**src/rtl/banco_registri_pkg.sv**
```systemverilog
// Shared defaults and helpers for the banco_registri register file.
package banco_registri_pkg;

  localparam int N_DEFAULT    = 32;
  localparam int NREG_DEFAULT = 32;
  localparam int ZERO_ADDR    = 0;

  function automatic int addr_width(input int nreg);
    return $clog2(nreg);
  endfunction

endpackage

```
**src/rtl/banco_registri_registro_p.sv**
```systemverilog
// N-bit data register with write enable and synchronous active-high reset.
module registro_p #(
  parameter int N = 32
) (
  input  logic         clock,
  input  logic         reset,
  input  logic         en,
  input  logic [N-1:0] d,
  output logic [N-1:0] q
);

  always_ff @(posedge clock) begin
    if (reset) begin
      q <= '0;
    end else if (en) begin
      q <= d;
    end
  end

endmodule

```
**src/rtl/banco_registri.sv**
```systemverilog
// Register file: 2 async read ports, 1 sync write port, per-register pending bits.
// Optional same-cycle write-to-read bypass under BANCO_REGISTRI_BYPASS_EN.
module banco_registri
  import banco_registri_pkg::*;
#(
  parameter int N    = N_DEFAULT,
  parameter int NREG = NREG_DEFAULT,
  parameter int AW   = addr_width(NREG)
) (
  input  logic          clock,
  input  logic          reset,
  input  logic [AW-1:0] ra1,
  input  logic [AW-1:0] ra2,
  output logic [N-1:0]  out1,
  output logic [N-1:0]  out2,
  output logic          busy1,
  output logic          busy2,
  input  logic          we,
  input  logic [AW-1:0] wa,
  input  logic [N-1:0]  in,
  input  logic          res,
  input  logic [AW-1:0] rd,
  output logic [AW:0]   npend
);

  // we and res are plain per-cycle qualifiers: no valid/ready, every asserted
  // cycle is consumed at the next rising edge.
  logic [N-1:0]    regs [NREG];
  logic [NREG-1:0] pend;
  logic [NREG-1:0] pend_next;
  logic [AW:0]     npend_next;
  logic            do_write;
  logic            do_res;
  logic            set_p;
  logic            clr_p;

  assign do_write = we  && (wa != AW'(ZERO_ADDR));
  assign do_res   = res && (rd != AW'(ZERO_ADDR));

  for (genvar i = 0; i < NREG; i++) begin : g_reg
    if (i == 0) begin : g_zero
      assign regs[i] = '0;
    end else begin : g_entry
      logic en;
      assign en = we && (wa == AW'(i));
      registro_p #(.N(N)) u_reg (
        .clock (clock),
        .reset (reset),
        .en    (en),
        .d     (in),
        .q     (regs[i])
      );
    end
  end

  // Reserve is applied after release so a same-register pair ends pending.
  always_comb begin
    pend_next = pend;
    if (do_write) pend_next[wa] = 1'b0;
    if (do_res)   pend_next[rd] = 1'b1;
    set_p = do_res && !pend[rd];
    clr_p = do_write && pend[wa] && !(do_res && (rd == wa));
    npend_next = npend;
    if (set_p && !clr_p) begin
      npend_next = npend + 1'b1;
    end else if (clr_p && !set_p) begin
      npend_next = npend - 1'b1;
    end
  end

  always_ff @(posedge clock) begin
    if (reset) begin
      pend  <= '0;
      npend <= '0;
    end else begin
      pend  <= pend_next;
      npend <= npend_next;
    end
  end

  always_comb begin
    out1  = regs[ra1];
    busy1 = pend[ra1];
    out2  = regs[ra2];
    busy2 = pend[ra2];
`ifdef BANCO_REGISTRI_BYPASS_EN
    if (do_write && (wa == ra1)) begin
      out1  = in;
      busy1 = 1'b0;
    end
    if (do_write && (wa == ra2)) begin
      out2  = in;
      busy2 = 1'b0;
    end
`endif
  end

endmodule

```
**config.mk**
```make
export PLATFORM = asap7
export DESIGN_NAME = banco_registri
export DESIGN_NICKNAME = d
export VERILOG_FILES = /design/src/rtl/banco_registri_pkg.sv /design/src/rtl/banco_registri_registro_p.sv /design/src/rtl/banco_registri.sv
export SDC_FILE = /design/constraint.sdc
export NUM_CORES = 2
export LEC_CHECK = 0
export ABC_CLOCK_PERIOD_IN_PS = 610
export BUFFER_PORTS_ARGS = -buffer_cell BUFx2_ASAP7_75t_R
export CAP_MARGIN = 10
export CELL_PAD_IN_SITES_DETAIL_PLACEMENT = 1
export CELL_PAD_IN_SITES_GLOBAL_PLACEMENT = 1
export CORE_ASPECT_RATIO = 0.8
export CORE_MARGIN = 1
export CORE_UTILIZATION = 50
export CORNER = TC
export CTS_BUF_LIST = BUFx4_ASAP7_75t_R
export DETAILED_ROUTE_END_ITERATION = 10
export PLACE_DENSITY = 0.86
export SYNTH_ARGS = -nofsm -noshare
export SYNTH_HDL_FRONTEND = slang
export SYNTH_SLANG_ARGS = --single-unit
export TNS_END_PERCENT = 50
```
**constraint.sdc**
```tcl
# times in ps, capacitances in fF
create_clock -name clock -period 610 [get_ports clock]
set_input_delay 122 -clock clock [delete_from_list [all_inputs] [get_ports clock]]
set_output_delay 122 -clock clock [all_outputs]
set_load 1 [all_outputs]
```
==> summary.md <==
| Metric | Value |
|---|---|
| Status | `finished with violations` |
| Violated checks | `max-slew violations, negative setup slack` |
| WP data arrival | `493 ps` |
| Routed vias | `76,607` |
| Syn Nets | `7,806` |
| Crit. End Element | `output pin` |
| First-pass GRT wire length | `41,140 um` |
| FP Rows | `141` |
| Placed cell areas | `901.5 um2` |
| Leakage | `882.2 nW` |
| Dpl cells | `7,588` |
| CP max-delay cell | `OA211x2` |
| Fin area | `931.5 um2` |
| Max Root-Sink Buffers | `3` |
| Diodes inserted | `0` |
| Clock skew | `9.437 ps` |
| Switching power share of the total | `0.2851` |
| Main area contributors after synthesis | `DFFHQNx1 (33%), OA211x2 (20%), NAND2x1 (12%)` |
| Area delta synth->final | `1.653%` |
| Simple-gate share of the synthesized area | `0.2497` |
| Worst VDD drop | `2.060 mV` |
| Die Span Y | `40.29 um` |
| CTS root buf | `BUFx4` |
| Iteration-0 DRC Markers | `2,316` |
| Kind of critical path | `primary input to output pin` |
| Htree depth | `4` |
| Num CTS Buffers | `180` |
| Period utilization | `1.008` |
| Max-Cap Viols | `0` |
| Worst hold path type | `primary input to flip-flop` |
| Post-synthesis compound-gate area fraction | `0.3323` |
| Seq cells post-synth | `1,029` |
| RSZ-0062 raised after global routing | `true` |
| R2r setup slk | `187 ps` |
| Final Hold Viols | `0` |
| Antenna viol nets, final | `0` |
| CP required | `488 ps` |
| Vias in the first global route | `67,455` |
| Post-synthesis xor/xnor area fraction | `0.001241` |
| Filler cell count | `12,434` |
| GRT Total Usage | `0.1643` |
| Routability-driven placement congestion ratio | `0.5908` |
| Top Family by Delay on Critical Path | `buffers and inverters` |
| Startpoint types | `primary input` |
| Final worst setup slack | `-4.587 ps` |
| # DRC | `0` |
| Synth warn | `1` |
| HPWL after DPL | `17,260 um` |
| Seq pwr share | `0.471` |
| CTS sink cnt | `1,029` |
| Worst Tran Pin Value | `322.4 ps` |
| Layout cell share with drive strength beyond 1 | `0.4268` |
| DR WL M3 | `13,620 um` |
| Final setup vio count | `6` |
| CP max FO | `59` |
| Fin crit period | `614.6 ps` |
| Pre-CTS setup slack | `6.990 ps` |
| Clock share of power | `0.352` |
| Synth cell types | `35` |
| Die W | `49.86 um` |
| DR vias/cell | `9.698` |
| Top Ports | `128` |
| CP Cell Sequence | `BUFx8, INVx8, BUFx8, OA211x2, OR3x1, OA211x2, OR3x1, OA21x2, BUFx2` |
| Gate power share | `0.178` |
| Adder-cell share of the synthesized area | `0.0002228` |
| Count of pins over their slew limit | `5` |
| Post-DR wirelength/cell | `3.625 um` |
| WL M4 | `4794 um` |
| GR Overflow Total | `0` |
| WL final | `28,630 um` |
| IO Port Bufs | `127` |
| Pwr dens | `4704 mW/mm2` |
| Largest area contributor in the netlist | `DFFHQNx1` |
| TNS Setup | `-9.437 ps` |
| Fin Hold WS | `28.99 ps` |
| Post-CTS setup buffer count | `0` |
| Top cell type's share of synthesized area | `0.3275` |
| Clock latency on the worst-skew pair | `140 ps` |
| Clock slew at reported path FFs | `19 ps` |
| Crit path buffers/inverters | `4` |
| Pin count of the biggest net entering global routing | `152` |
| Relative slew slack | `-0.007512` |
| Initial Util | `0.5036` |
| CTS tree | `built` |
| Routed M2 length | `9266 um` |
| Main combinational cell family by area after synthesis | `compound AO/OA/AOI/OAI gates` |
| Net count, final | `7,477` |
| Internal power | `3.132 mW` |
| Psw | `1.249 mW` |
| Fmax | `1627 MHz` |
| CP max stage delay | `64 ps` |
| Mapped Area | `916.3 um2` |
| Fin cells | `7,899` |
| Post-synthesis sequential area ratio | `0.3275` |
| Die ar. | `0.002009 mm2` |
| Synth Instances | `7,749` |
| First-pass DRT Iterations | `5` |
| Core area | `0.001819 mm2` |
| Avg Cell Area, Syn | `0.1182 um2` |
==> Yosys cell counts (all sizes together) <==
cell / n
OA211: 1540
NAND2: 1271
DFFHQN: 1029
AO21: 898
BUF: 879
AND2: 499
INV: 394
OR3: 303
OR2: 294
OA21: 185
NOR2: 140
AND3: 75
OAI21: 71
AO221: 68
AOI21: 36
OAI22: 22
OR4: 12
XNOR2: 7
AND5: 6
AO32: 6
NAND3: 3
AND4: 2
AOI221: 2
NOR3: 2
AO211: 1
AOI211: 1
AOI22: 1
FA: 1
OA22: 1
==> cell type report <==
| class | count | area (um2) | share of cell area |
|---|---|---|---|
| Multi-Input combinational cell | 5447 | 534.6 | 0.5740 |
| Sequential cell | 1029 | 300.1 | 0.3221 |
| Timing Repair Buffer | 368 | 39.31 | 0.04220 |
| Clock buffer | 246 | 25.11 | 0.02695 |
| Inverter | 394 | 17.79 | 0.01910 |
| Tap cell | 353 | 10.29 | 0.01105 |
| Clock inverter | 62 | 4.257 | 0.004571 |
==> layout by cell type, fill, tap and decap left out, types with 36 or more instances in the layout <==
cell type | synthesis | routed
INVx2 | 0 | 57
BUFx3 | 3 | 132
AND2x2 | 499 | 499
NOR2x1 | 140 | 140
AO21x1 | 898 | 898
AND3x1 | 75 | 75
OR3x1 | 303 | 303
DFFHQNx1 | 1029 | 1029
NAND2x1 | 1271 | 1271
BUFx6f | 3 | 84
BUFx2 | 872 | 122
INVx1 | 394 | 377
OA21x2 | 185 | 185
AO221x1 | 68 | 68
OR2x2 | 294 | 294
AOI21x1 | 36 | 36
OAI21x1 | 71 | 71
OA211x2 | 1540 | 1540
BUFx4 | 1 | 246
==> metrics by stage <==
stage | util | total power [mW]
3_5_place_dp | 0.4955 | 2.899
6_report | 0.5120 | 4.382
4_1_cts | 0.5117 | 4.357
2_1_floorplan | - | 2.765
5_1_grt | 0.5120 | 4.469
3_3_place_gp | 0.4955 | 2.890
==> per-layer routing <==
| metal | vias up | part of all wire | GRT usage |
|---|---|---|---|
| M7 | - | 0.00038 | 0.0003589 |
| M6 | 4 | 0.000070 | 0 |
| M5 | 8 | 0.033 | 0.03449 |
| M4 | 693 | 0.17 | 0.04958 |
| M3 | 6977 | 0.48 | 0.3323 |
| M2 | 42510 | 0.32 | 0.3843 |
| M1 | 26415 | - | - |
==> sequential cells by signal (all words and copies together), names as in the netlist <==
register / cells
g.g_entry.u_reg.q: 992
npend: 6
pend: 31
==> power groups by stage <==
stage	combinational [mW]	sequential (mW)	clock, mW
floorplan	0.631	2.13	0
global placement	0.753	2.14	0
detailed placement	0.762	2.14	0
CTS	0.764	2.06	1.53
global route	0.801	2.06	1.61
finish	0.779	2.06	1.54
==> tightest hold or removal path, delay by kind of cell <==
kind | cells | cell delay, ps
buffers and inverters | 3 | 50
AOI/OAI and AO/OA | 1 | 10
==> worst paths after layout <==
path | depth (start not counted) | from | to
setup / recovery | 9 | ra1[0] | out1[25]
hold / removal | 4 | reset | npend[2]
setup reg to reg | 11 | pend[11] | npend[4]
hold reg to reg | 2 | pend[8] | pend[8]
==> cells by family (layout without fill, tap and decap cells) <==
| logic type | count (synthesis) | in the layout |
|---|---|---|
| XOR/XNOR | 7 | 7 |
| AND/OR/NAND/NOR | 2607 | 2607 |
| flip-flops | 1029 | 1029 |
| AO/OA/AOI/OAI | 2832 | 2832 |
| buffers and inverters | 1273 | 1070 |
| adder cells (fa/ha/maj) | 1 | 1 |
==> what timing repair did <==
item                                   in CTS  in global routing
hold buffers                                1                  1
setup endpoints to repair                   0                 19
gates resized for setup                     0                  7
endpoints found under the hold margin       1                  1
(Power assumes the default switching activity.)
